**src/rtl/operand_seq_pkg.sv**
```systemverilog
// Shared types and defaults for the operand sequencer and its dwell timer.
package operand_seq_pkg;

    localparam int DEFAULT_WIDTH     = 4;
    localparam int DEFAULT_DWELL     = 50;
    localparam int DWELL_TIMER_WIDTH = 16;

    typedef enum logic [1:0] {
        IDLE  = 2'd0,
        DRIVE = 2'd1,
        HOLD  = 2'd2,
        DONE  = 2'd3
    } seq_state_t;

endpackage

```
**src/rtl/dwell_timer.sv**
```systemverilog
// Load/expire down-counter. After a load of N (N >= 1), expired is high
// during the Nth cycle following the load edge, so a client that leaves on
// expired spends exactly N cycles waiting.
module dwell_timer
    import operand_seq_pkg::*;
#(
    parameter int TW = DWELL_TIMER_WIDTH
) (
    input  logic          clk,
    input  logic          rst,
    input  logic          load,
    input  logic [TW-1:0] load_value,
    output logic          expired
);

    logic [TW-1:0] remain_reg;

    // Reload on request, otherwise count down and park at zero.
    always_ff @(posedge clk) begin
        if (rst) begin
            remain_reg <= '0;
        end else if (load) begin
            remain_reg <= load_value;
        end else if (remain_reg != '0) begin
            remain_reg <= remain_reg - TW'(1);
        end
    end

    // Zero also reads as expired so an idle timer can never stall a client.
    assign expired = (remain_reg <= TW'(1));

endmodule

```
**src/rtl/operand_sequencer.sv**
```systemverilog
// Sweeps every (x, y) operand pair in index order towards an AND stage with a
// valid/ready handshake, holding DWELL idle cycles after each accepted pair.
module operand_sequencer
    import operand_seq_pkg::*;
#(
    parameter int WIDTH = DEFAULT_WIDTH,
    parameter int DWELL = DEFAULT_DWELL
) (
    input  logic             clk,
    input  logic             rst,
    input  logic             start,
    input  logic             ready,
    output logic [WIDTH-1:0] x,
    output logic [WIDTH-1:0] y,
    output logic             valid,
    output logic             busy,
    output logic             done,
    output logic [2*WIDTH:0] count
);

    localparam int NW = 2 * WIDTH;
    localparam int CW = 2 * WIDTH + 1;
    localparam logic [NW-1:0] LAST_INDEX = '1;
    localparam logic [DWELL_TIMER_WIDTH-1:0] DWELL_LOAD = DWELL_TIMER_WIDTH'(DWELL);

    seq_state_t       state_reg, state_next;
    logic [NW-1:0]    n_reg, n_next;
    logic [CW-1:0]    count_reg, count_next;
    logic [WIDTH-1:0] x_reg, y_reg;
    logic             valid_reg, busy_reg, done_reg;
    logic             timer_load;
    logic             timer_expired;
    logic             transfer;
    logic             last_pair;

    // valid_reg is high exactly while in DRIVE, so the handshake never looks
    // at ready combinationally on the output side.
    assign transfer  = valid_reg && ready;
    assign last_pair = (n_reg == LAST_INDEX);

    dwell_timer #(
        .TW(DWELL_TIMER_WIDTH)
    ) u_dwell_timer (
        .clk       (clk),
        .rst       (rst),
        .load      (timer_load),
        .load_value(DWELL_LOAD),
        .expired   (timer_expired)
    );

    // Next-state, pair index and accepted-pair count.
    always_comb begin
        state_next = state_reg;
        n_next     = n_reg;
        count_next = count_reg;
        timer_load = 1'b0;
        unique case (state_reg)
            IDLE: begin
                if (start) begin
                    n_next     = '0;
                    count_next = '0;
                    state_next = DRIVE;
                end
            end
            DRIVE: begin
                if (transfer) begin
                    count_next = count_reg + CW'(1);
                    if (DWELL > 0) begin
                        timer_load = 1'b1;
                        state_next = HOLD;
                    end else if (last_pair) begin
                        state_next = DONE;
                    end else begin
                        n_next = n_reg + NW'(1);
                    end
                end
            end
            HOLD: begin
                if (timer_expired) begin
                    if (last_pair) begin
                        state_next = DONE;
                    end else begin
                        n_next     = n_reg + NW'(1);
                        state_next = DRIVE;
                    end
                end
            end
            DONE: begin
                state_next = IDLE;
            end
        endcase
    end

    // State and registered outputs, all derived from the next-cycle values.
    always_ff @(posedge clk) begin
        if (rst) begin
            state_reg <= IDLE;
            n_reg     <= '0;
            count_reg <= '0;
            x_reg     <= '0;
            y_reg     <= '0;
            valid_reg <= 1'b0;
            busy_reg  <= 1'b0;
            done_reg  <= 1'b0;
        end else begin
            state_reg <= state_next;
            n_reg     <= n_next;
            count_reg <= count_next;
            x_reg     <= n_next[WIDTH-1:0];
            y_reg     <= n_next[NW-1:WIDTH];
            valid_reg <= (state_next == DRIVE);
            busy_reg  <= (state_next != IDLE);
            done_reg  <= (state_next == DONE);
        end
    end

    assign x     = x_reg;
    assign y     = y_reg;
    assign valid = valid_reg;
    assign busy  = busy_reg;
    assign done  = done_reg;
    assign count = count_reg;

endmodule

```
**config.mk**
```make
export PLATFORM = ihp-sg13g2
export DESIGN_NAME = operand_sequencer
export DESIGN_NICKNAME = d
export VERILOG_FILES = /design/src/rtl/operand_seq_pkg.sv /design/src/rtl/dwell_timer.sv /design/src/rtl/operand_sequencer.sv
export SDC_FILE = /design/constraint.sdc
export NUM_CORES = 1
export LEC_CHECK = 0
export ABC_AREA = 1
export BUFFER_PORTS_ARGS = -buffer_cell sg13g2_buf_4
export CAP_MARGIN = 20
export CORE_ASPECT_RATIO = 1.2
export CORE_MARGIN = 17
export CORE_UTILIZATION = 52
export DETAILED_ROUTE_END_ITERATION = 10
export PLACE_DENSITY_LB_ADDON = 0.1
export RECOVER_POWER = 50
export SKIP_LAST_GASP = 1
export SLEW_MARGIN = 30
export SYNTH_ARGS = -nofsm -noshare
export SYNTH_HDL_FRONTEND = slang
export SYNTH_SLANG_ARGS = --single-unit
```
**constraint.sdc**
```tcl
create_clock -name clk -period 1.3 [get_ports clk]
set_input_delay 0.065 -clock clk [delete_from_list [all_inputs] [get_ports clk]]
set_output_delay 0.065 -clock clk [all_outputs]
set_load 0.03 [all_outputs]
```
# After elaboration in Yosys (flattened, before gate mapping)
# Index checks and enable logic that the tools add are counted.
# classes
n_addsub,3
order_cmp,1
eq_ne,8
mux,16
reduce_logical,8
# ops
op,count
2-to-1 mux 8 bit,3
2-to-1 mux 9 bit,2
one-hot mux 9 bit (2 select lines),1
less-or-equal comparator 16 x 1 -> 1 bit (second input constant),1
one-hot mux 8 bit (2 select lines),1
nonzero test 16 bit,1
subtractor 16 x 1 -> 16 bit (second input constant),1
2-to-1 mux 6 bit,2
adder 9 x 1 -> 9 bit (second input constant),1
adder 8 x 1 -> 8 bit (second input constant),1
equality test 8 bit (second input constant),1
2-to-1 mux 2 bit,4
one-hot mux 2 bit (4 select lines),1
equality test 2 bit (second input constant),3
nonzero test 2 bit,3
equality test 2 x 1 -> 1 bit (second input constant),2
!= test 2 bit (second input constant),2
AND reduction 3 bit,1
logical NOT 2 bit,1
2-to-1 mux 1 bit,2
OR reduction 2 bit,1
logical AND 1 bit,1
# totals
regBits,46
inputBits,4
output_inout_bits,20
elab_cells,46

# Logic depth before layout (Yosys ltp)
# Gate-level depths: netlist of the first run.
# logic_depth
depth_word,5
mapped_depth,11
depth_no_buf,11

# Modules after synthesis
# From an unflattened synthesis of the first run, not the netlist that was laid out.
# unflattened
hier_cells,272
hier_area_um2,3886.4
# modules_own_cells
mod,n_inst,cells_per_inst,area_each_um2,seq_area_each_um2
operand_sequencer,1,143,2126.4,1077.8
dwell_timer,1,129,1760.0,783.8

# Least setup slack after synthesis of the first run
# Ideal clock, no wire load.
# synth_timing
path_type,register -> register
from,register valid_reg (netlist: valid)
to,register count_reg[7] (netlist: count[7])
setup_ns,0.130
arrival_time_ns,1.170
required_ns,1.170
setup_slack_ns,-0.001
stages_incl_launch_ff,11
n_path_buf,0
period_less_slack_ns,1.301
path_cell_list,dfrbpq_1 > nand2_1 > nor3_2 > nor2b_1 > nor3_2 > nand2_1 > nor3_2 > nand2_1 > nor2b_1 > nor2_1 > nor3_1
# synth_via
elab_chain_cells,3
# synth_rtl
element,line_no,rtl
"start, declared",operand_sequencer.sv:30,"logic valid_reg, busy_reg, done_reg;"
"start signal, assigned",operand_sequencer.sv:111,valid_reg <= (state_next == DRIVE);
logical AND 1 bit,operand_sequencer.sv:38,assign transfer = valid_reg && ready;
!= test 2 bit (no source line),--,
AND reduction 3 bit (no source line),--,
"end signal, assigned",operand_sequencer.sv:108,count_reg <= count_next;
"end, declared",operand_sequencer.sv:28,"logic [CW-1:0] count_reg, count_next;"
# Every way passes these cells.
# A chain may end at the register's enable or synchronous reset.

# Final worst setup path of the first run
# layout_timing
from,register u_dwell_timer.remain_reg[5]
to,register n_reg[3]
# layout_via
elab_chain_cells,3
# layout_rtl
element,line_no,rtl
"start, declared",dwell_timer.sv:16,logic [TW-1:0] remain_reg;
"start signal, assigned",dwell_timer.sv:23,remain_reg <= load_value;
"start signal, assigned",dwell_timer.sv:25,remain_reg <= remain_reg - TW'(1);
less-or-equal comparator 16 x 1 -> 1 bit,dwell_timer.sv:30,assign expired = (remain_reg <= TW'(1));
2-to-1 mux 8 bit,operand_sequencer.sv:79,if (timer_expired) begin
one-hot mux 8 bit (2 select lines),operand_sequencer.sv:57,unique case (state_reg)
"end signal, assigned",operand_sequencer.sv:107,n_reg <= n_next;
"end, declared",operand_sequencer.sv:27,"logic [NW-1:0] n_reg, n_next;"
# Every way passes these cells.

==> flow_metrics.tcl, run 1 <==
set metrics [dict create \
    grt_use_total_pct 6.06 \
    critPathMostFrequentCell "nand2_1" \
    cts_root_buf "buf_4" \
    rsz0062_at_grt "true" \
    clock_path_buffers 2 \
    htreeDepth 3 \
    syn_area_per_cell_um2 15.0 \
    hold_violations 0 \
    p_int_uw 2380 \
    ant_nets 0 \
    hpwl_um 4280 \
    hold_slack_ns 0.188 \
    cts_tree "done" \
    setup_viol 0 \
    grt_use_metal2_pct 17.8 \
    power_density_mw_per_mm2 713 \
    path_cells "nor3_2 -> nor2b_2 -> nand3_1 -> nand2_2 -> buf_1 -> nand3_1 -> nand2_1 -> nand2_1 -> nand2_1 -> nand2_1 -> a21oi_1" \
    finalCritPeriodShare_pct 97.9 \
    worstPathRequired_ns 1.41 \
    maxSlewHeadroom_pct 90.5 \
    fin_skew_ns 0.0101 \
    first_global_vias 1582 \
    start_util_pct 54.2 \
    drv_fanout 0 \
    port_buffers 23 \
    antenna_found_initial 0 \
    cp_num_buf_inv 1 \
    worst_slew_pin_slew_ns 0.239 \
    yosysWarnings 1 \
    clkTransAtPathRegs_ns 0.05 \
    grt_remaining_overflow 0 \
    cp-end-kind "register" \
    ys_types 25 \
    dr.first_iter.drc_count 72 \
    drt_pre_antenna_iters 4 \
    min_to "n_reg[7]$_SDFFE_PP0P_" \
    synthDominantCellAreaShare_pct 53.1 \
    max-vdd-ir-drop_mv 6.08 \
    start_kind "register" \
    power_uw 3110 \
    wl_um 5680 \
    ys_seq_area_share_pct 53.1 \
    hold_depth 5 \
    place_congestion 0.469 \
    fp.dieArea_mm2 0.0135 \
    grt_pass1_wl_um 8980 \
    largest_register_ffs 16 \
    clock-sinks 38 \
    clockPowerShare_pct 18.8 \
    routedWlPerCell_um 17.1 \
    netlist_instances 234 \
    drive_gt1_share_pct 10.9 \
    metal3_usage_pct 7.91 \
    outcome "finished, final reports clean" \
    drc 0 \
    r2r_cells 11 \
    worstSetupPathType "register to register" \
    maxCapViolCount 0 \
    vias 1671 \
    multi_input_area_mm2 0.00151 \
    clock_latency_ns 0.23 \
    slew_viol_final 0 \
    taps 0 \
    grt_util_metal4_pct 0 \
    cp_max_fo 5 \
    power.switching_uw 731 \
    hp-start "start" \
    nets 330 \
    fillers 333 \
    core.rowCount 23 \
    via_per_inst 5.05 \
    coreArea_mm2 0.00647 \
    crit_family "simple AND/OR/NAND/NOR gates" \
    period_minus_slack_ns 1.27 \
    switching_share_pct 23.5 \
    hp-class "input port to register" \
    power_frac_seq_pct 59.2 \
    yosysTopAreaCell "dfrbpq_1" \
    die_height_um 124 \
    syn2layout_area_growth_pct 24.3 \
    synth.area.top_cells "dfrbpq_1 53%, nand2_1 11%, a21oi_1 5.7%, inv_1 4.2%, nor2_1 4.1%" \
    grt_start_max_net_pins 9 \
    static-leakage-power_uw 0.149 \
    cp_slowest_stage_delay_ns 0.21 \
    fmax_ghz 0.786 \
    combPwrFrac_pct 22.0 \
    ioPinCount 24 \
    reg2reg_slack_ns 0.03 \
    n_antenna_cell 0 \
    netlist_area_mm2 0.00351 \
    r2r-start "u_dwell_timer.remain_reg[5]$_SDFFE_PP0P_" \
    r2r_end "n_reg[3]$_SDFFE_PP0P_" \
    die_w_um 109 \
    cts-buffers-inserted 9 \
    ys_seq_elements 38 \
    regArea_mm2 0.00187 \
    top_usage_layer "Metal2" \
    crit_arrival_ns 1.38 \
    final.setup.tns_ns 0 \
    cp_slowest_cell "dfrbpq_1" \
]
[cells in the mapped netlist]
cell / count
or3_2: 1
buf_1: 2
nor2b_2: 1
nand3_1: 11
nand4_1: 1
nor2_1: 20
nor2b_1: 4
a21o_1: 1
nand2b_1: 8
nor3_1: 16
a21oi_1: 22
xor2_1: 1
nand3b_1: 1
nor2_2: 2
nor3_2: 3
a21oi_2: 2
nand2_2: 2
xnor2_1: 4
inv_1: 27
o21ai_1: 8
and2_1: 2
nand2_1: 53
tiehi: 1
dfrbpq_1: 38
a221oi_1: 3
[cells by family after synthesis]
logic type,count (synthesis),synth area share [%]
compound gates,36,10.2
xor+xnor,5,2.07
buf+inv,29,4.61
flops,38,53.1
other cells,1,0.207
simple gates,125,29.8
[worst register-to-register path, delay by kind of cell (launching register included)]
family          cells  stage delay, ns
compound gates      1            0.06
buf+inv             1            0.10
flops               1            0.21
simple gates        9            0.77
[timing repair]
item | CTS | global route
setup buffers | 0 | 7
setup endpoints to repair | 0 | 20
gates resized for setup | 0 | 11
hold endpoints to repair | 4 | 0
hold buffers | 1 | 0
[cells in the final DEF, fill, tap and decap left out, types with 8 or more instances in the layout]
master,n
o21ai_1,8
nand2_1,51
buf_1,45
nor3_1,15
nor2_1,19
buf_4,12
a21oi_1,21
dfrbpq_1,35
tiehi,38
nand3_1,11
nand2b_1,8
inv_1,28
[layout make-up]
type	instances	area share [%]
flip-flops and latches	38	42.8
multi-input cells	166	34.6
repair buffers	46	8.78
tie cells	38	6.33
clock buffers	14	3.83
inverters	27	3.41
clock inverters	2	0.250
[routing by layer]
metal | vias up | wire, µm
Metal3 | 24 | 2070
Metal1 | 944 | -
Metal4 | 0 | 135
Metal5 | - | 0
Metal2 | 703 | 3470
[how the worst max path moves through the flow]
stage	start	to	slack, ns	cells after the start
global placement	u_dwell_timer.remain_reg[9]$_SDFFE_PP0P_	u_dwell_timer.remain_reg[11]$_SDFFE_PP0P_	0.03	10
finish	u_dwell_timer.remain_reg[5]$_SDFFE_PP0P_	n_reg[3]$_SDFFE_PP0P_	0.03	11
CTS	u_dwell_timer.remain_reg[9]$_SDFFE_PP0P_	n_reg[5]$_SDFFE_PP0P_	0.01	11
floorplan	u_dwell_timer.remain_reg[1]$_SDFFE_PP0P_	n_reg[6]$_SDFFE_PP0P_	0.03	9
global route	u_dwell_timer.remain_reg[6]$_SDFFE_PP0P_	n_reg[7]$_SDFFE_PP0P_	-0.11	8
detailed placement	u_dwell_timer.remain_reg[9]$_SDFFE_PP0P_	n_reg[1]$_SDFFE_PP0P_	0.03	10
[stage by stage]
step	area, µm²	std cells	setup WS (ns)	util, %
after floorplan	3780	271	0.0255	-
after global placement	4220	307	0.0269	65.2
after detailed placement	4220	307	0.0309	65.2
after CTS	4410	324	0.0120	68.2
after global routing	4360	331	-0.110	67.4
final	4360	331	0.0270	67.4
[power by group through the flow]
stage          Combinational [µW]  Sequential, µW  Clock, µW
2_1_floorplan                 434            1860          0
3_3_place_gp                  597            1850          0
3_5_place_dp                  605            1850          0
4_1_cts                       610            1830        610
5_1_grt                       764            1850        658
6_report                      682            1840        586
No activity file was read; power rests on OpenSTA's default activity.
==> run 2: changes to the inputs <==
--- a/config.mk
+++ b/config.mk
@@ -12,6 +12,7 @@
 export CORE_MARGIN = 17
 export CORE_UTILIZATION = 52
 export DETAILED_ROUTE_END_ITERATION = 10
+export MAX_ROUTING_LAYER = Metal4
 export PLACE_DENSITY_LB_ADDON = 0.1
 export RECOVER_POWER = 50
 export SKIP_LAST_GASP = 1
==> flow_metrics.tcl, run 2 (same netlist as run 1, synthesis figures left out) <==
set metrics [dict create \
    outcome "finished, final reports clean" \
    fmax_ghz 0.788 \
    largest_register_ffs 16 \
    hold_slack_ns 0.188 \
    wl_um 5680 \
    start_kind "register" \
    fillers 333 \
    crit_family "simple AND/OR/NAND/NOR gates" \
    clock_latency_ns 0.23 \
    finalWorstSetupSlack_ns 0.0313 \
    cp-end-kind "register" \
    ioPinCount 24 \
    cp_slowest_cell "dfrbpq_1" \
    preCtsSetupSlack_ns 0.0309 \
    cp_slowest_stage_delay_ns 0.20 \
    finalCritPeriodShare_pct 97.6 \
    instances_no_fill 331 \
    cts_tree "done" \
    final_cell_area_mm2 0.00436 \
    wl_metal4_um 171 \
    layout_common_cells "51 x nand2_1, 45 x buf_1, 38 x tiehi" \
    core.rowCount 23 \
    first_global_vias 1595 \
    grt_start_max_net_pins 9 \
    worstSetupPathType "register to register" \
    path_cells "nor3_2 -> nor2b_2 -> nand3_1 -> nand2_2 -> buf_1 -> nand3_1 -> nand2_1 -> nand2_1 -> nand2_1 -> nand2_1 -> a21oi_1" \
    drc 0 \
    worstPathRequired_ns 1.41 \
    n_antenna_cell 0 \
    port_buffers 23 \
    power_density_mw_per_mm2 714 \
    grt_use_total_pct 8.53 \
    critPathMostFrequentCell "nand2_1" \
    reg2reg_slack_ns 0.03 \
    dr.first_iter.drc_count 58 \
    taps 0 \
    nets 330 \
    static-leakage-power_uw 0.149 \
    die_w_um 109 \
    drt_pre_antenna_iters 4 \
    crit_arrival_ns 1.38 \
    layout_commonest_cell "nand2_1" \
    drv_fanout 0 \
    maxCapViolCount 0 \
    cts_root_buf "buf_4" \
    fp.dieArea_mm2 0.0135 \
    coreArea_mm2 0.00647 \
    via_per_inst 5.12 \
    antenna_found_initial 0 \
    cts-buffers-inserted 9 \
    die_height_um 124 \
    setup_viol 0 \
    hpwl_um 4280 \
    cp_num_buf_inv 1 \
    routedWlPerCell_um 17.2 \
    hold_violations 0 \
    vias 1695 \
    maxSlewHeadroom_pct 90.2 \
    hp-class "input port to register" \
    clkTransAtPathRegs_ns 0.05 \
    rsz0062_at_grt "true" \
    syn2layout_area_growth_pct 24.3 \
    drive_gt1_share_pct 10.9 \
    cp_max_fo 5 \
    htreeDepth 3 \
    slew_viol_final 0 \
    worst_slew_pin_slew_ns 0.245 \
    postPlaceCellArea_mm2 0.00422 \
    max-vdd-ir-drop_mv 6.08 \
    power_uw 3110 \
    grt_remaining_overflow 0 \
    wirelength_metal2_um 3440 \
    dp.cells 307 \
    clock_path_buffers 2 \
    period_minus_slack_ns 1.27 \
    start_util_pct 54.2 \
    grt_pass1_wl_um 9000 \
    clock-sinks 38 \
    wl_metal3_um 2070 \
    ant_nets 0 \
    fin_skew_ns 0.00961 \
    place_congestion 0.578 \
]
run 2: cell counts in the layout (fill, tap and decap cells not counted):
No cell type changed its count.
run 2: routing by layer:
| metal | part of all wire (%) | global-route usage (%) |
|---|---|---|
| Metal5 | 0 | - |
| Metal3 | 36 | 7.78 |
| Metal2 | 60 | 18.1 |
| Metal4 | 3.0 | 0 |
run 2: area by class of cell:
cell class	count	area, µm²	area share (%)
Clock buffer	14	167	3.83
Clock inverter	2	10.9	0.250
Inverter	27	149	3.41
Multi-Input combinational cell	166	1510	34.6
Sequential cell	38	1870	42.8
Tie cell	38	276	6.33
Timing Repair Buffer	46	383	8.78
run 2: worst paths after layout:
kind / from / to / depth (start not counted)
max: u_dwell_timer.remain_reg[6]$_SDFFE_PP0P_ / n_reg[3]$_SDFFE_PP0P_ / 11
min: start / n_reg[7]$_SDFFE_PP0P_ / 5
max reg2reg: u_dwell_timer.remain_reg[6]$_SDFFE_PP0P_ / n_reg[3]$_SDFFE_PP0P_ / 11
min reg2reg: u_dwell_timer.remain_reg[11]$_SDFFE_PP0P_ / u_dwell_timer.remain_reg[11]$_SDFFE_PP0P_ / 2
run 2: power by group:
part           switching (µW)  total [µW]  internal (µW)
sequential               62.4        1840           1780
clock                     288         590            302
combinational             383         681            297
run 2: tightest hold or removal path, stage by stage:
cell and delay, ns:
buf_4 0.07, nand3b_1 0.08, o21ai_1 0.06, nand2_1 0.05, a21oi_2 0.05
run 2: repair_timing:
action,4_1_cts,5_1_grt
hold buffers,1,0
endpoints found under the hold margin,4,0
resized for setup,0,11
setup buffers,0,7
setup endpoints to repair,0,20
run 2: per-stage QoR:
step           setup TNS [ns]  utilization, %
4_1_cts                     0            68.2
3_5_place_dp                0            65.2
2_1_floorplan               0               -
5_1_grt                -0.705            67.4
3_3_place_gp                0            65.2
6_report                    0            67.4
==> run 3: changes to the inputs <==
--- a/config.mk
+++ b/config.mk
@@ -9,7 +9,7 @@
 export BUFFER_PORTS_ARGS = -buffer_cell sg13g2_buf_4
 export CAP_MARGIN = 20
 export CORE_ASPECT_RATIO = 1.2
-export CORE_MARGIN = 17
+export CORE_MARGIN = 20
 export CORE_UTILIZATION = 52
 export DETAILED_ROUTE_END_ITERATION = 10
 export MAX_ROUTING_LAYER = Metal4
==> constraint.sdc (replaced) <==
create_clock -name clk -period 1.02 [get_ports clk]
set_input_delay 0.051 -clock clk [delete_from_list [all_inputs] [get_ports clk]]
set_output_delay 0.051 -clock clk [all_outputs]
set_load 0.03 [all_outputs]
==> flow_metrics.tcl, run 3 (same netlist as run 1, synthesis figures left out) <==
set metrics [dict create \
    finalCritPeriodShare_pct 133 \
    power_frac_seq_pct 50.9 \
    cts_root_buf "buf_4" \
    dp.cells 357 \
    worstPathRequired_ns 1.13 \
    place_congestion 0.590 \
    vias 1998 \
    antenna_found_initial 0 \
    die_height_um 130 \
    clock_path_buffers 2 \
    switching_share_pct 26.0 \
    maxCapViolCount 0 \
    layout_commonest_cell "buf_1" \
    ioPinCount 24 \
    crit_family "simple AND/OR/NAND/NOR gates" \
    port_buffers 23 \
    drt_pre_antenna_iters 4 \
    fp.dieArea_mm2 0.0149 \
    drive_gt1_share_pct 25.4 \
    p_int_uw 3390 \
    finalWorstSetupSlack_ns -0.337 \
    period_minus_slack_ns 1.36 \
    worst_slew_pin_slew_ns 0.207 \
    hold_depth 5 \
    clock_latency_ns 0.23 \
    n_antenna_cell 0 \
    maxSlewHeadroom_pct 91.7 \
    via_per_inst 5.02 \
    instances_no_fill 398 \
    core.rowCount 23 \
    wl_um 7480 \
    cts_tree "done" \
    crit_arrival_ns 1.47 \
    clock-sinks 38 \
    combPwrFrac_pct 33.1 \
    power.switching_uw 1190 \
    ant_nets 0 \
    slew_viol_final 0 \
    grt_start_max_net_pins 9 \
    nets 398 \
    critPathMostFrequentCell "buf_1" \
    taps 0 \
    start_util_pct 54.2 \
    setup_viol 34 \
    hpwl_um 4990 \
    largest_register_ffs 16 \
    crit_cells 11 \
    r2r_cells 11 \
    drc 0 \
    violations "negative setup slack" \
    die_w_um 115 \
    cp_num_buf_inv 4 \
    path_cells "nor3_2 -> buf_1 -> buf_1 -> nand3_1 -> nand2_2 -> buf_1 -> buf_1 -> a21oi_2 -> nand2b_2 -> nand2_2 -> nor2b_1" \
    coreArea_mm2 0.00647 \
    cp-end-kind "register" \
    cp_slowest_stage_delay_ns 0.20 \
    drv_fanout 0 \
    static-leakage-power_uw 0.108 \
    outcome "finished with violations" \
    postLayoutCoreUtil_pct 80.7 \
    grt_remaining_overflow 0 \
    cts-buffers-inserted 9 \
    fillers 290 \
    start_kind "register" \
    worstSetupPathType "register to register" \
    routedWlPerCell_um 18.8 \
    fin_skew_ns 0.00820 \
    syn2layout_area_growth_pct 49.0 \
    clockPowerShare_pct 15.9 \
    cp_max_fo 6 \
    hold_violations 0 \
    hp-class "input port to register" \
    power_uw 4590 \
    first_global_vias 1940 \
    clkTransAtPathRegs_ns 0.04 \
    layout_common_cells "90 x buf_1, 42 x nand2_1, 38 x tiehi" \
    power_density_mw_per_mm2 878 \
    htreeDepth 3 \
    fmax_ghz 0.737 \
    cp_slowest_cell "dfrbpq_1" \
    grt_use_total_pct 9.57 \
    rsz0062_at_grt "true" \
    grt_pass1_wl_um 11400 \
    max-vdd-ir-drop_mv 5.23 \
    dr.first_iter.drc_count 103 \
]
==> run 3: changes by cell type in the layout (fill, tap and decap cells not counted), moves of 8 or more <==
| cell | delta |
|---|---|
| buf_4 | +10 |
| nand2_2 | +9 |
| nor3_2 | +9 |
| buf_1 | +45 |
| nor3_1 | -9 |
| nand2_1 | -9 |
| inv_1 | -8 |
==> run 3: per-layer routing <==
layer / vias up / routed length [µm] / GRT usage (%)
Metal4: 0 / 314 / 0
Metal1: 1081 / - / -
Metal2: 858 / 4730 / 19.9
Metal3: 59 / 2440 / 8.99
Metal5: - / 0 / -
==> run 3: worst paths after layout <==
kind,from,endpoint,slack (ns)
worst max-delay path,u_dwell_timer.remain_reg[5]$_SDFFE_PP0P_,done$_SDFF_PP0_,-0.34
worst min-delay path,start,n_reg[7]$_SDFFE_PP0P_,0.16
worst min register to register,count[4]$_SDFFE_PP0P_,count[4]$_SDFFE_PP0P_,0.31
worst max register to register,u_dwell_timer.remain_reg[5]$_SDFFE_PP0P_,done$_SDFF_PP0_,-0.34
==> run 3: worst register-to-register path, stage by stage, from the launching register on <==
cell,delay [ns]
dfrbpq_1,0.20
nor3_2,0.14
buf_1,0.11
buf_1,0.08
nand3_1,0.15
nand2_2,0.11
buf_1,0.09
buf_1,0.08
a21oi_2,0.06
nand2b_2,0.13
nand2_2,0.06
nor2b_1,0.04
==> run 3: final cells by class <==
cell class | count | area, µm² | share of cell area, %
Clock buffer | 13 | 160 | 3.06
Tie cell | 38 | 276 | 5.28
Timing Repair Buffer | 114 | 1060 | 20.3
Inverter | 27 | 178 | 3.41
Sequential cell | 38 | 1870 | 35.9
Multi-Input combinational cell | 166 | 1670 | 31.9
Clock inverter | 2 | 10.9 | 0.208
==> run 3: power by group through the flow <==
stage	Clock (µW)	Combinational (µW)	Sequential (µW)
3_3_place_gp	0	959	2340
5_1_grt	815	1650	2350
2_1_floorplan	0	560	2370
6_report	730	1520	2340
4_1_cts	754	1240	2330
3_5_place_dp	0	985	2350
==> run 3: per-stage QoR <==
step                      setup slack (ns)  instance area (µm²)  setup TNS, ns  hold WS, ns
after floorplan                     -0.242                 3800          -3.12        0.104
after global placement              -0.213                 4610          -3.40        0.205
after detailed placement            -0.275                 4610          -4.85        0.206
after CTS                           -0.201                 5090          -4.06        0.139
after global routing                -0.439                 5220          -9.73        0.169
final                               -0.337                 5220          -6.82        0.155
==> run 3: what timing repair did <==
item	CTS	global route
pin swaps	17	24
endpoints found under the setup margin	33	37
hold buffers	1	0
endpoints found under the hold margin	4	0
setup buffers	30	14
resized for setup	23	42
